--- src/rtl/disp_scan_arbiter_pkg.sv ---
// Shared encodings for the display scan arbiter: source modes, FSM states and
// the active-low BCD-to-segment table ({g,f,e,d,c,b,a}).
package disp_scan_arbiter_pkg;

   localparam logic [1:0] MODE_TIME  = 2'd0;
   localparam logic [1:0] MODE_ALARM = 2'd1;
   localparam logic [1:0] MODE_WATCH = 2'd2;

   localparam logic [6:0] SEG_BLANK = 7'h7F;

   // State encodings equal the mode encodings, so the FSM state is the mode.
   typedef enum logic [1:0] {
      S_TIME  = MODE_TIME,
      S_ALARM = MODE_ALARM,
      S_WATCH = MODE_WATCH
   } state_e;

   // Entry [n] is the pattern for BCD digit n.
   localparam logic [9:0][6:0] SEG_TABLE = {
      7'h10, 7'h00, 7'h78, 7'h02, 7'h12,
      7'h19, 7'h30, 7'h24, 7'h79, 7'h40
   };

endpackage

--- src/rtl/disp_scan_arbiter_if.sv ---
// Requester/display bus of the scan arbiter: enables, key, ring request,
// the three BCD sources, blink mask, and the effective mode and pin outputs.
interface disp_scan_arbiter_if;
   logic        en;
   logic        mode_key;
   logic        ring_req;
   logic [15:0] src_time;
   logic [15:0] src_alarm;
   logic [15:0] src_watch;
   logic [3:0]  blink_mask;
   logic [1:0]  mode_o;
   logic [3:0]  sel;
   logic [6:0]  seg;

   modport master (
      output en, mode_key, ring_req, src_time, src_alarm, src_watch, blink_mask,
      input  mode_o, sel, seg
   );

   modport slave (
      input  en, mode_key, ring_req, src_time, src_alarm, src_watch, blink_mask,
      output mode_o, sel, seg
   );
endinterface

--- src/rtl/disp_scan_arbiter_bcd7seg_dec.sv ---
// Combinational nibble-to-segment decoder; non-BCD nibbles (A-F) are blank.
module bcd7seg_dec
   import disp_scan_arbiter_pkg::*;
(
   input  logic [3:0] nib,
   output logic [6:0] seg
);

   always_comb begin
      seg = SEG_BLANK;
      if (nib < 4'd10) seg = SEG_TABLE[nib];
   end

endmodule

--- src/rtl/disp_scan_arbiter.sv ---
// Arbitrates three BCD requesters onto one 4-digit multiplexed display with
// per-frame snapshots. Optional digit blinking is built when DISP_BLINK_EN is defined.
module disp_scan_arbiter
   import disp_scan_arbiter_pkg::*;
#(
   parameter int unsigned SCAN_DIV  = 50000,
   parameter int unsigned BLINK_DIV = 12500000
) (
   input  logic               clk_50mhz,
   input  logic               rst,
   disp_scan_arbiter_if.slave bus
);

   if (SCAN_DIV < 2) begin : g_bad_scan_div
      $error("SCAN_DIV must be at least 2");
   end
   if (BLINK_DIV < 1) begin : g_bad_blink_div
      $error("BLINK_DIV must be at least 1");
   end

   localparam int unsigned SCW = $clog2(SCAN_DIV);
   localparam logic [SCW-1:0] SCAN_MAX = SCW'(SCAN_DIV - 1);

   state_e           state;
   logic             key_q;
   logic [SCW-1:0]   scan_cnt;
   logic [1:0]       idx;
   logic [15:0]      fbuf;

   logic             tick;
   logic             key_edge;
   logic [1:0]       eff_mode;
   logic [15:0]      eff_src;
   logic [3:0]       nib;
   logic [6:0]       dec_seg;
   logic             blank_slot;

   always_comb begin
      tick     = (scan_cnt == SCAN_MAX);
      key_edge = bus.mode_key & ~key_q;
      eff_mode = bus.ring_req ? MODE_TIME : 2'(state);
      case (eff_mode)
         MODE_ALARM: eff_src = bus.src_alarm;
         MODE_WATCH: eff_src = bus.src_watch;
         default:    eff_src = bus.src_time;
      endcase
      nib = fbuf[{idx, 2'b00} +: 4];
   end

   bcd7seg_dec u_dec (
      .nib (nib),
      .seg (dec_seg)
   );

   // Mode FSM: a ringing alarm swallows key edges, so the selection survives it.
   always_ff @(posedge clk_50mhz or negedge rst) begin
      if (!rst) begin
         state <= S_TIME;
         key_q <= 1'b0;
      end else begin
         key_q <= bus.mode_key;
         if (key_edge && !bus.ring_req) begin
            case (state)
               S_TIME:  state <= S_ALARM;
               S_ALARM: state <= S_WATCH;
               default: state <= S_TIME;
            endcase
         end
      end
   end

   // Frame buffer reloads only as the scan wraps from d3 to d0, so a frame never tears.
   always_ff @(posedge clk_50mhz or negedge rst) begin
      if (!rst) begin
         scan_cnt <= '0;
         idx      <= '0;
         fbuf     <= '1;
      end else begin
         scan_cnt <= tick ? '0 : scan_cnt + 1'b1;
         if (tick) begin
            idx <= idx + 2'd1;
            if (idx == 2'd3) fbuf <= eff_src;
         end
      end
   end

`ifdef DISP_BLINK_EN
   localparam int unsigned BKW = (BLINK_DIV > 1) ? $clog2(BLINK_DIV) : 1;
   localparam logic [BKW-1:0] BLINK_MAX = BKW'(BLINK_DIV - 1);

   logic [BKW-1:0] blink_cnt;
   logic           phase;

   always_ff @(posedge clk_50mhz or negedge rst) begin
      if (!rst) begin
         blink_cnt <= '0;
         phase     <= 1'b0;
      end else if (blink_cnt == BLINK_MAX) begin
         blink_cnt <= '0;
         phase     <= ~phase;
      end else begin
         blink_cnt <= blink_cnt + 1'b1;
      end
   end

   always_comb blank_slot = phase & (bus.ring_req | bus.blink_mask[idx]);
`else
   always_comb blank_slot = 1'b0;
`endif

   always_ff @(posedge clk_50mhz or negedge rst) begin
      if (!rst) begin
         bus.mode_o <= MODE_TIME;
         bus.sel    <= 4'b1110;
         bus.seg    <= SEG_BLANK;
      end else begin
         bus.mode_o <= eff_mode;
         bus.sel    <= bus.en ? ~(4'b0001 << idx) : '1;
         bus.seg    <= blank_slot ? SEG_BLANK : dec_seg;
      end
   end

endmodule

--- src/flat_wrapper.sv ---
// flat-port wrapper written by rule: the top's interface ports become plain ports
module disp_scan_arbiter_flat import disp_scan_arbiter_pkg::*;
#(
   parameter int unsigned SCAN_DIV  = 50000,
   parameter int unsigned BLINK_DIV = 12500000
)
  (clk_50mhz, rst, bus_en, bus_mode_key, bus_ring_req, bus_src_time, bus_src_alarm, bus_src_watch, bus_blink_mask, bus_mode_o, bus_sel, bus_seg);
  disp_scan_arbiter_if bus_i ();
  input  logic clk_50mhz;
  input  logic rst;
  input wire logic [$bits(bus_i.en)-1:0] bus_en;
  input wire logic [$bits(bus_i.mode_key)-1:0] bus_mode_key;
  input wire logic [$bits(bus_i.ring_req)-1:0] bus_ring_req;
  input wire logic [$bits(bus_i.src_time)-1:0] bus_src_time;
  input wire logic [$bits(bus_i.src_alarm)-1:0] bus_src_alarm;
  input wire logic [$bits(bus_i.src_watch)-1:0] bus_src_watch;
  input wire logic [$bits(bus_i.blink_mask)-1:0] bus_blink_mask;
  output wire logic [$bits(bus_i.mode_o)-1:0] bus_mode_o;
  output wire logic [$bits(bus_i.sel)-1:0] bus_sel;
  output wire logic [$bits(bus_i.seg)-1:0] bus_seg;
  assign bus_i.en = bus_en;
  assign bus_i.mode_key = bus_mode_key;
  assign bus_i.ring_req = bus_ring_req;
  assign bus_i.src_time = bus_src_time;
  assign bus_i.src_alarm = bus_src_alarm;
  assign bus_i.src_watch = bus_src_watch;
  assign bus_i.blink_mask = bus_blink_mask;
  assign bus_mode_o = bus_i.mode_o;
  assign bus_sel = bus_i.sel;
  assign bus_seg = bus_i.seg;
  disp_scan_arbiter #(.SCAN_DIV(SCAN_DIV), .BLINK_DIV(BLINK_DIV)) u_core (.clk_50mhz(clk_50mhz), .rst(rst), .bus(bus_i));
endmodule
--- config.mk ---
export PLATFORM = ihp-sg13g2
export DESIGN_NAME = disp_scan_arbiter_flat
export DESIGN_NICKNAME = d
export VERILOG_FILES = /design/src/rtl/disp_scan_arbiter_pkg.sv /design/src/rtl/disp_scan_arbiter_if.sv /design/src/rtl/disp_scan_arbiter_bcd7seg_dec.sv /design/src/rtl/disp_scan_arbiter.sv /design/src/flat_wrapper.sv
export SDC_FILE = /design/constraint.sdc
export NUM_CORES = 1
export LEC_CHECK = 0
export BUFFER_PORTS_ARGS = -buffer_cell sg13g2_buf_2
export CAP_MARGIN = 10
export CORE_UTILIZATION = 59
export CTS_CLUSTER_SIZE = 5
export DETAILED_ROUTE_END_ITERATION = 6
export PLACE_DENSITY_LB_ADDON = 0.05
export SLEW_MARGIN = 0
export SYNTH_ARGS = -nofsm -noshare
export SYNTH_HDL_FRONTEND = slang
export SYNTH_SLANG_ARGS = --single-unit
export TNS_END_PERCENT = 5
--- constraint.sdc ---
create_clock -name clk_50mhz -period 3.1 [get_ports clk_50mhz]
set_clock_uncertainty 0.1 [all_clocks]
set_input_delay 0.31 -clock clk_50mhz [delete_from_list [all_inputs] [get_ports clk_50mhz]]
set_output_delay 0.31 -clock clk_50mhz [all_outputs]
set_load 0.01 [all_outputs]
==> key figures, run 1 <==
Worst setup path
  • R2R Setup Slk: 1.47 ns
  • Path type of the worst setup path: register to register
  • Crit. Startpoint: u_core.scan_cnt[0]
  • Startpoint Class: register
  • FF-to-FF End: u_core.fbuf[12]
  • R2r startpoint: u_core.scan_cnt[0]
  • Largest fanout on the critical path: 7
  • CP arrival: 1.63 ns
  • Reg2reg path depth: 5
  • WP data required: between 3 and 4 ns
  • CP endpoint kind: register

Timing
  • RSZ-0062 raised after global routing: no
  • Max-fanout violation count: 0
  • Setup TNS: 0 ns
  • Final Cycle Share: 0.525
  • Rel. slew slack: 0.888
  • Final-report hold violation count: 0
  • Worst-Margin Slew: about 0.28 ns
  • Final setup violating endpoints: 0
  • Slew Limit Fails: 0
  • Min cycle time layout: between 1.5 and 2 ns
  • Max frequency: approximately 0.6 GHz

Final layout
  • Post-Layout Cell Count: 395
  • Final core occ: 0.700
  • Synth-to-layout area growth: 15.5%
  • Final Net Count: 448
  • Antenna diode count: 0
  • Share of post-route cells with drive strength above 1: 0.190

Synth
  • Xor/xnor share of the synthesized area: 0.0487
  • Area fraction in compound gates after synthesis: 0.140
  • Unique masters post-synth: 27
  • Syn Std Cell Area: 5070 um2
  • Simple-Gate Fraction of Synth Area: 0.135
  • Post-Syn Nets: 363
  • Register area share after synthesis: 0.483
  • Yosys warning total: 1
  • Post-synthesis mux area share: 0.0945
  • Synth Register Bits: 50
  • Largest family of logic cells by synthesized area: compound AO/OA/AOI/OAI gates
  • Avg Cell Area, Syn: approximately 17 um2
  • Syn Inst Count: 306
  • Synth Flop Type: dfrbpq_1

Clock network
  • Hold Buf Count CTS: 0
  • TritonCTS clock tree: built
  • Worst skew pair latency: 0.22 ns
  • H-tree depth: 3
  • CTS Buf Count: 9
  • Post-CTS setup buffers: 0
  • Post-CTS sizing: 0
  • CTS Root Buffer Type: buf_4
  • Worst-path clk slew: 0.05 ns
  • CTS Buffer Depth: 2
  • Clk sink count: 50

Placement
  • Total placed cells including tap cells: 380
  • Gpl congestion: 0.548
  • Port Buffer Count: 65
  • HPWL Detailed: approximately 6700 um

Drt
  • WL/cell: ~21 um
  • Vias: about 2300
  • Remaining DRCs: 0
  • Iter 0 DRT Violations: about 110
  • WL Metal4: about 110 um
  • Via/cell ratio: 5.71
  • Total wire length: 8240 um
  • Wire length on Metal2: around 4300 um
  • Post-DRT Antenna Nets: 0
  • Metal3 routed WL: between 3000 and 4000 um
  • First-pass DRT Iterations: 4

Global route
  • Largest net degree at the start of global routing: 9
  • Number of global-route vias before repair: 2473
  • GRT Residual Overflow: 0
  • Initial antenna violation count: 0
  • GRT Util Overall: 0.0737
  • Global-route wire length before repair: 13800 um

Outcome
  • Run status: complete, no violations

Job
  • Max-cap violations: 0

Die
  • Row count: 24
  • Initial Utilization: 0.606
  • Core Area: around 8400 um2
  • Die height: 128 um
  • Die X: 128 um
  • Io pins: 70
  • DIE AREA: about 16000 um2
  • # Taps: 0

Min path
  • Hold_sp: bus_mode_key
  • Min-Delay Endpoint: u_core.key_q
  • Hold Path Class: input port to register
  • Hold Path Stages: 1

Power and ir drop
  • Pleak: 184 nW
  • Max VDD drop: 2.23 mV
  • Power Density: 226 nW/um2
-- layer usage --
metal | vias to the layer above | GRT usage | part of all wire
Metal1 | 1254 | - | -
Metal2 | 976 | 0.178 | 0.53
Metal3 | 26 | 0.123 | 0.46
Metal4 | 0 | 0 | 0.013
Metal5 | - | 0 | 0
-- cell usage after synthesis, types with 4 or more instances --
library cell	n	area [um2]
dfrbpq_1	50	2450
buf_1	13	94.3
a221oi_1	32	464
nand4_1	5	54.4
a21oi_1	8	72.6
o21ai_1	16	145
xor2_1	6	87.1
nor2_1	17	123
and2_1	4	36.3
xnor2_1	11	160
mux2_1	18	327
nor3_1	4	36.3
nor2b_1	4	36.3
inv_1	66	359
nand2_1	27	196
mux4_1	4	152
-- worst max-delay path, stage by stage (launching register included) --
cell      delay, ns
dfrbpq_1       0.24
and4_1         0.26
nand4_1        0.16
nor4_2         0.30
buf_1          0.25
mux2_1         0.20
-- how the worst max path moves through the flow --
stage	slack (ns)	to	depth (start not counted)
CTS	1.44	u_core.fbuf[10]	5
global route	1.33	u_core.fbuf[14]	5
finish	1.47	u_core.fbuf[12]	5
detailed placement	1.45	u_core.fbuf[10]	5
global placement	1.50	u_core.fbuf[14]	5
floorplan	1.58	u_core.fbuf[10]	6
-- sequential cells by signal, indices dropped and copies added, names as in the netlist --
register           flops
u_core.bus.mode_o      2
u_core.idx             2
u_core.bus.sel         4
u_core.scan_cnt       16
u_core.fbuf           16
u_core.key_q           1
u_core.bus.seg         7
u_core.state           2
-- kinds of logic after synthesis --
group	count (synthesis)
buffers and inverters	81
AND/OR/NAND/NOR	78
AO/OA/AOI/OAI	58
flip-flops	50
multiplexers	22
XOR/XNOR	17
-- cell usage in the layout (no fill, tap or decap) --
cell	n
nor2b_1	4
buf_4	9
nand2b_1	3
xnor2_1	11
nand3b_1	1
nor4_2	1
nand3_1	3
and3_1	2
o21ai_1	16
inv_1	72
or3_1	1
and2_1	4
xor2_1	6
or2_1	1
and4_1	3
mux2_1	18
buf_1	24
mux4_1	4
buf_2	65
dfrbpq_1	50
nand4_1	5
nand2_1	27
a221oi_1	32
nor4_1	2
a21oi_1	8
nor2_1	17
a21o_1	2
nor3_1	4
-- stage by stage --
step / setup WS (ns) / power (mW) / instance area, um2 / hold WS (ns)
after floorplan: 1.58 / 1.01 / 5070 / 0.166
after global placement: 1.50 / 1.08 / 5690 / 0.172
after detailed placement: 1.45 / 1.08 / 5690 / 0.180
after CTS: 1.44 / 1.33 / 5850 / 0.0780
after global routing: 1.33 / 1.38 / 5850 / 0.0581
final: 1.47 / 1.32 / 5850 / 0.0851
-- cell type report --
cell class	instances	area [um2]
repair buffers	89	764
inverters	66	359
fillers	405	2510
clock buffers	9	131
clock inverters	6	32.7
multi-input cells	175	2120
flip-flops and latches	50	2450
-- report_power, final --
part | total, mW | switching, mW | internal, mW
clock network | 0.249 | 0.136 | 0.113
logic | 0.189 | 0.113 | 0.0761
registers | 0.884 | 0.00547 | 0.878
No activity file was read; power rests on OpenSTA's default activity.
==> inputs of run 2 (changes only) <==
ABC_AREA = 1   (was unset)
CORE_UTILIZATION = 53   (was 59)
clock period = 1.7 ns   (was 3.1 ns; I/O delays follow)
==> run 2 against run 1 <==
Compared with the run above: via count is 8.8% lower; largest cell class unchanged; sequential share of layout area is 4.6 points higher; clock-buffer cell count unchanged; global-route usage fell by 0.44 points; flip-flop and latch count unchanged; area after synthesis shrank 14%; sequential power up 74%; total power is 68% higher; register-to-register slack got worse by 1.2 ns; utilization down 2.7 points; worst hold slack lost 0.026 ns; synthesized cell count shrank 5.9%; largest power group unchanged.
==> key figures, run 2 <==
Final layout
  • Final Net Count: 437 (was 448)
  • Most frequent cells in the layout: 66 x buf_2, 59 x inv_1, 50 x dfrbpq_1 (was 72 x inv_1, 65 x buf_2, 50 x dfrbpq_1)
  • Synth-to-layout area growth: 20.5% (was 15.5%)
  • Most common cell after layout, fill and taps aside: buf_2 (was inv_1)
  • Post-Layout Cell Count: 384 (was 395)
  • Biggest regs: u_core.fbuf: 16 flops, u_core.scan_cnt: 16 flops, u_core.bus.seg: 7 flops (unchanged)
  • Antenna diode count: 0 (unchanged)
  • Share of post-route cells with drive strength above 1: 0.206 (was 0.190)

Timing
  • Worst-Margin Slew: 0.319 ns (was 0.281 ns)
  • Final setup violating endpoints: 0 (unchanged)
  • Min cycle time layout: 1.50 ns
  • Final-report hold violation count: 0 (unchanged)
  • Setup TNS: 0 ns (unchanged)
  • Final Cycle Share: 0.881
  • Max frequency: 0.668 GHz
  • RSZ-0062 raised after global routing: no (unchanged)
  • Max-fanout violation count: 0 (unchanged)
  • Rel. slew slack: 0.873 (was 0.888)
  • Slew Limit Fails: 0 (unchanged)

Drt
  • Iter 0 DRT Violations: 107 (was 106)
  • Post-DRT Antenna Nets: 0 (unchanged)
  • Remaining DRCs: 0 (unchanged)
  • First-pass DRT Iterations: 4 (unchanged)
  • Via/cell ratio: 5.36 (was 5.71)
  • Vias: 2058 (was 2256)
  • WL/cell: 19.6 um (was 20.9 um)
  • Total wire length: 7540 um (was 8240 um)

Min path
  • Hold Path Class: input port to register (unchanged)

Placement
  • Gpl congestion: 0.580 (was 0.548)
  • Port Buffer Count: 65 (unchanged)
  • HPWL Detailed: 5970 um (was 6700 um)
  • Total placed cells including tap cells: 366 (was 380)

Global route
  • Global-route wire length before repair: 12200 um (was 13800 um)
  • GRT Metal4 Usage: 0 (unchanged)
  • GR peak layer: Metal2 (unchanged)
  • Largest net degree at the start of global routing: 9 (unchanged)
  • Metal2 Usage GRT: 0.159 (was 0.178)
  • GRT Util Overall: 0.0693 (was 0.0737)
  • GR Layer Usage Metal3: 0.122 (was 0.123)
  • Initial antenna violation count: 0 (unchanged)
  • Number of global-route vias before repair: 2196 (was 2473)
  • GRT Residual Overflow: 0 (unchanged)

Clock network
  • CTS Root Buffer Type: buf_4 (unchanged)
  • Worst-path clk slew: 0.05 ns (about the same)
  • TritonCTS clock tree: built (unchanged)
  • H-tree depth: 3 (unchanged)
  • CTS Buffer Depth: 2 (unchanged)
  • CTS Buf Count: 9 (unchanged)
  • Worst skew pair latency: 0.23 ns (was 0.22 ns)
  • Post-CTS setup buffers: 0 (unchanged)
  • Clk sink count: 50 (unchanged)

Worst setup path
  • CP endpoint kind: register (unchanged)
  • Path type of the worst setup path: input port to register (was register to register)
  • FF-to-FF End: u_core.scan_cnt[15] (was u_core.fbuf[12])
  • Crit. Startpoint: bus_ring_req (was u_core.scan_cnt[0])
  • Startpoint Class: input port (was register)
  • CP arrival: 1.51 ns (was 1.63 ns)
  • Largest fanout on the critical path: 8 (was 7)
  • Reg2reg path depth: 9 (was 5)
  • R2R Setup Slk: 0.23 ns (was 1.47 ns)
  • WP data required: 1.71 ns (was 3.11 ns)
  • R2r startpoint: u_core.scan_cnt[0] (unchanged)
  • Setup crit end: u_core.fbuf[2] (was u_core.fbuf[12])

Die
  • # Taps: 0 (unchanged)
  • Core Area: 7850 um2 (was 8360 um2)
  • Row count: 23 (was 24)
  • Io pins: 70 (unchanged)
  • Die X: 126 um (was 128 um)
  • Die height: 126 um (was 128 um)
  • Initial Utilization: 0.558 (was 0.606)
  • DIE AREA: 15900 um2 (was 16300 um2)

Power and ir drop
  • Max VDD drop: 5.47 mV (was 2.23 mV)
  • Pleak: 189 nW (was 184 nW)
  • Power Density: 420 nW/um2 (was 226 nW/um2)

Synth
  • Post-Syn Nets: 345 (was 363)
  • Register area share after synthesis: 0.559 (was 0.483)
  • Top cell type's share of synthesized area: 0.559 (was 0.483)
  • Post-synth top area cell: dfrbpq_1 (unchanged)
  • Synth Register Bits: 50 (unchanged)
  • Synth top cells by count: 53 x inv_1, 50 x dfrbpq_1, 42 x nand2_1, 36 x o21ai_1, 27 x nor2_1 (was 66 x inv_1, 50 x dfrbpq_1, 32 x a221oi_1, 27 x nand2_1, 18 x mux2_1)
  • Avg Cell Area, Syn: 15.2 um2 (was 16.6 um2)
  • Syn Inst Count: 288 (was 306)
  • Yosys warning total: 1 (unchanged)
  • Most frequent cell after synthesis: inv_1 (unchanged)
  • Syn Std Cell Area: 4380 um2 (was 5070 um2)
  • Synth area leaders: dfrbpq_1 56%, o21ai_1 7.5%, nand2_1 7.0%, inv_1 6.6%, nor2_1 4.5% (was dfrbpq_1 48%, a221oi_1 9.2%, inv_1 7.1%, mux2_1 6.4%, nand2_1 3.9%)
  • Synth Flop Type: dfrbpq_1 (unchanged)
  • Unique masters post-synth: 21 (was 27)

Job
  • Max-cap violations: 0 (unchanged)

Outcome
  • Run status: complete, no violations (unchanged)
[run 2: cell count changes in the layout (fill, tap and decap cells not counted), moves of 4 or more]
cell      previous run  this run
a221oi_1            32         0
a22oi_1              0        13
buf_1               24        19
inv_1               72        59
mux2_1              18         0
mux4_1               4         0
nand2_1             27        42
nand3_1              3        11
nor2_1              17        27
nor3_1               4        10
o21ai_1             16        36
xnor2_1             11         4
[run 2: cell families (layout without fill, tap and decap cells)]
group | after synthesis | after routing | synth area share
xor gates and xnor gates | 8 | 8 | 0.0265
and+or+nand+nor | 113 | 113 | 0.213
AOI/OAI and AO/OA | 57 | 57 | 0.123
DFF | 50 | 50 | 0.559
buffers and inverters | 60 | 156 | 0.0775
[run 2: timing repair]
item,4_1_cts,5_1_grt
hold endpoints to repair,4,0
resized for setup,0,0
hold buffers,3,0
[run 2: area by class of cell]
type                            count  area, um2
Clock buffer                        9        131
Sequential cell                    50       2450
Timing Repair Buffer               88        786
Clock inverter                      6       32.7
Fill cell                         406       2570
Inverter                           53        288
Multi-Input combinational cell    178       1590
[run 2: worst min path at each step]
| stage | depth (start not counted) | start | endpoint |
|---|---|---|---|
| 3_5_place_dp | 1 | bus_mode_key | u_core.key_q |
| 3_3_place_gp | 1 | u_core.scan_cnt[0] | u_core.scan_cnt[0] |
| 6_report | 4 | bus_src_time[1] | u_core.fbuf[1] |
| 4_1_cts | 4 | bus_src_time[1] | u_core.fbuf[1] |
| 5_1_grt | 4 | bus_src_time[4] | u_core.fbuf[4] |
| 2_1_floorplan | 0 | bus_mode_key | u_core.key_q |
[run 2: per-stage QoR]
stage	power [mW]	hold slack, ns	util	worst slack [ns]	instance area [um2]
2_1_floorplan	1.68	0.102	-	0.267	4380
3_3_place_gp	1.78	0.167	0.646	0.275	5070
3_5_place_dp	1.78	0.168	0.646	0.223	5070
4_1_cts	2.23	0.0511	0.673	0.201	5280
5_1_grt	2.30	0.0474	0.673	0.0622	5280
6_report	2.22	0.0590	0.673	0.202	5280
[run 2: metal layers]
layer | vias up | wire length [um]
Metal4 | 0 | 59
Metal1 | 1154 | -
Metal5 | - | 0
Metal3 | 16 | 3810
Metal2 | 888 | 3670
[run 2: power by group]
group / internal, mW / switching, mW / total (mW)
sequential: 1.54 / 0.00515 / 1.54
clock: 0.205 / 0.243 / 0.449
combinational: 0.0891 / 0.137 / 0.226
total: 1.83 / 0.385 / 2.22
[run 2: worst max-delay path, stage by stage]
cell and delay (ns):
dlygate4sd3_1 0.34, buf_2 0.08, nor2_1 0.04, nand2_1 0.04, inv_1 0.06, nor2_1 0.21, inv_1 0.16, buf_1 0.18
o21ai_1 0.15, o21ai_1 0.07
==> inputs of run 3 (changes only) <==
PLACE_DENSITY = 0.91   (was unset)
PLACE_DENSITY_LB_ADDON = unset   (was 0.05)
==> run 3 against run 2 <==
Compared with the run above: sequential power about the same; register-to-register slack worse by 0.08 ns; global-route usage up 0.41 points; worst hold slack worse by 0.0024 ns; utilization stayed put; clock power hardly changed; critical path type is now register to register; routed wire length increased by 3.5%; final area is the same; largest cell class unchanged.
==> key figures, run 3 (synthesis gave the netlist of run 2 again) <==
Timing
  • Hold slack final: 0.0566 ns (was 0.0590 ns)
  • Rel. slew slack: 0.894 (was 0.873)
  • Min cycle time layout: 1.55 ns (was 1.50 ns)
  • Final-report hold violation count: 0 (unchanged)
  • Worst-Margin Slew: 0.266 ns (was 0.319 ns)
  • RSZ-0062 raised after global routing: no (unchanged)
  • Final setup violating endpoints: 0 (unchanged)
  • Setup TNS: 0 ns (unchanged)
  • Slew Limit Fails: 0 (unchanged)
  • Max frequency: 0.644 GHz (was 0.668 GHz)
  • Max-fanout violation count: 0 (unchanged)
  • Final Cycle Share: 0.913 (was 0.881)

Worst setup path
  • Setup crit end: u_core.scan_cnt[15] (was u_core.fbuf[2])
  • CP Cell Sequence: nand2_2 > nor3_2 > nand3_1 > nor3_2 > nand3_1 > nor3_2 > nand3_1 > nand3_1 > nand2_1 (was dlygate4sd3_1 > buf_2 > nor2_1 > nand2_1 > inv_1 > nor2_1 > inv_1 > buf_1 > o21ai_1 > o21ai_1)
  • WP data required: 1.71 ns (about the same)
  • Path type of the worst setup path: register to register (was input port to register)
  • FF-to-FF End: u_core.scan_cnt[15] (unchanged)
  • Crit path top cell by count: nand3_1
  • CP endpoint kind: register (unchanged)
  • CP arrival: 1.56 ns (was 1.51 ns)
  • R2r startpoint: u_core.scan_cnt[0] (unchanged)
  • Critical path depth: 9 (was 10)
  • Startpoint Class: register (was input port)
  • Reg2reg path depth: 9 (unchanged)
  • Crit-path slowest cell: dfrbpq_1 (was dlygate4sd3_1)
  • Worst path max stage delay: 0.22 ns (was 0.34 ns)
  • Largest fanout on the critical path: 5 (was 8)
  • Crit. Startpoint: u_core.scan_cnt[0] (was bus_ring_req)
  • R2R Setup Slk: 0.15 ns (was 0.23 ns)
  • CP top delay family: simple AND/OR/NAND/NOR gates (was buffers and inverters)
  • Worst Path Buf+Inv: 0 (was 5)

Final layout
  • Fin area: 5280 um2 (unchanged)
  • Filler instances: 381 (was 406)
  • Synth-to-layout area growth: 20.5% (unchanged)
  • Antenna diode count: 0 (unchanged)
  • Final Net Count: 437 (unchanged)
  • Share of post-route cells with drive strength above 1: 0.206 (unchanged)
  • Register Area: 2450 um2 (unchanged)
  • Biggest regs: u_core.fbuf: 16 flops, u_core.scan_cnt: 16 flops, u_core.bus.seg: 7 flops (unchanged)
  • Most common cell after layout, fill and taps aside: buf_2 (unchanged)
  • Most frequent cells in the layout: 66 x buf_2, 59 x inv_1, 50 x dfrbpq_1 (unchanged)
  • Multi-input gate area: 1590 um2 (unchanged)

Clock network
  • Worst-path clk slew: 0.05 ns (about the same)
  • CTS Buf Count: 9 (unchanged)
  • H-tree depth: 3 (unchanged)
  • Post-CTS setup buffers: 0 (unchanged)
  • TritonCTS clock tree: built (unchanged)
  • Clk sink count: 50 (unchanged)
  • CTS Buffer Depth: 2 (unchanged)
  • CTS Root Buffer Type: buf_4 (unchanged)
  • Worst skew pair latency: 0.23 ns (about the same)

Drt
  • Iter 0 DRT Violations: 116 (was 107)
  • Metal3 routed WL: 3550 um (was 3810 um)
  • First-pass DRT Iterations: 4 (unchanged)
  • Via/cell ratio: 5.45 (was 5.36)
  • Wire length on Metal2: 4100 um (was 3670 um)
  • Post-DRT Antenna Nets: 0 (unchanged)
  • WL/cell: 20.3 um (was 19.6 um)
  • Vias: 2091 (was 2058)
  • Total wire length: 7800 um (was 7540 um)
  • WL Metal4: 157 um (was 59 um)
  • Remaining DRCs: 0 (unchanged)

Job
  • Max-cap violations: 0 (unchanged)

Power and ir drop
  • Max VDD drop: 3.71 mV (was 5.47 mV)
  • Pleak: 193 nW (was 189 nW)
  • Clock power share: 0.201 (was 0.202)
  • Internal: 1.83 mW (about the same)
  • Comb pwr share: 0.103 (was 0.102)
  • Sw frac: 0.173 (was 0.174)
  • Sequential fraction of design power: 0.696 (about the same)
  • Switching power: 0.384 mW (was 0.385 mW)
  • Power Density: 420 nW/um2 (about the same)
  • Power Total: 2.22 mW (about the same)

Placement
  • HPWL Detailed: 6320 um (was 5970 um)
  • Gpl congestion: 0.597 (was 0.580)
  • Placed cell areas: 5070 um2 (unchanged)
  • Port Buffer Count: 65 (unchanged)

Die
  • Initial Utilization: 0.558 (unchanged)
  • Die X: 126 um (unchanged)
  • Core Area: 7850 um2 (unchanged)
  • Io pins: 70 (unchanged)
  • # Taps: 0 (unchanged)
  • DIE AREA: 15900 um2 (unchanged)
  • Die height: 126 um (unchanged)
  • Row count: 23 (unchanged)

Global route
  • Initial antenna violation count: 0 (unchanged)
  • Number of global-route vias before repair: 2234 (was 2196)
  • Largest net degree at the start of global routing: 9 (unchanged)
  • Global-route wire length before repair: 13000 um (was 12200 um)
  • GRT Residual Overflow: 0 (unchanged)
  • GRT Util Overall: 0.0734 (was 0.0693)

Outcome
  • Run status: complete, no violations (unchanged)

Min path
  • Hold Path Class: input port to asynchronous set/reset pin (was input port to register)
[run 3: cell counts in the layout (fill, tap and decap cells not counted)]
Identical to the previous run, type by type.
[run 3: per-layer routing]
metal / vias up / track usage / share of wire
Metal5: - / 0 / 0
Metal4: 0 / 0.000300 / 0.020
Metal3: 29 / 0.116 / 0.45
Metal2: 912 / 0.185 / 0.53
Metal1: 1150 / - / -
[run 3: power by group through the flow]
stage,combinational (mW),sequential [mW],clock [mW]
2_1_floorplan,0.118,1.56,0
3_3_place_gp,0.212,1.56,0
5_1_grt,0.253,1.54,0.511
6_report,0.227,1.54,0.446
4_1_cts,0.226,1.54,0.458
3_5_place_dp,0.223,1.56,0
[run 3: stage by stage]
| step | worst slack (ns) | cells | util |
|---|---|---|---|
| 6_report | 0.147 | 384 | 0.673 |
| 2_1_floorplan | 0.267 | 288 | - |
| 3_3_place_gp | 0.304 | 366 | 0.646 |
| 4_1_cts | 0.174 | 384 | 0.673 |
| 5_1_grt | 0.0311 | 384 | 0.673 |
| 3_5_place_dp | 0.190 | 366 | 0.646 |
[run 3: final cells by class]
type,count,share of cell area
Timing Repair Buffer,88,0.149
Clock buffer,9,0.0248
Multi-Input combinational cell,178,0.301
Inverter,53,0.0547
Sequential cell,50,0.464
Clock inverter,6,0.00619
[run 3: how the worst min path moves through the flow]
stage	depth (start not counted)	end
after floorplan	0	u_core.key_q
after global placement	1	u_core.key_q
after detailed placement	1	u_core.key_q
after CTS	4	u_core.fbuf[4]
after global routing	1	u_core.scan_cnt[0]
final	1	u_core.scan_cnt[0]
[run 3: what timing repair did]
action	CTS	global route
gates resized for setup	0	0
hold buffers	3	0
hold endpoints to repair	4	0
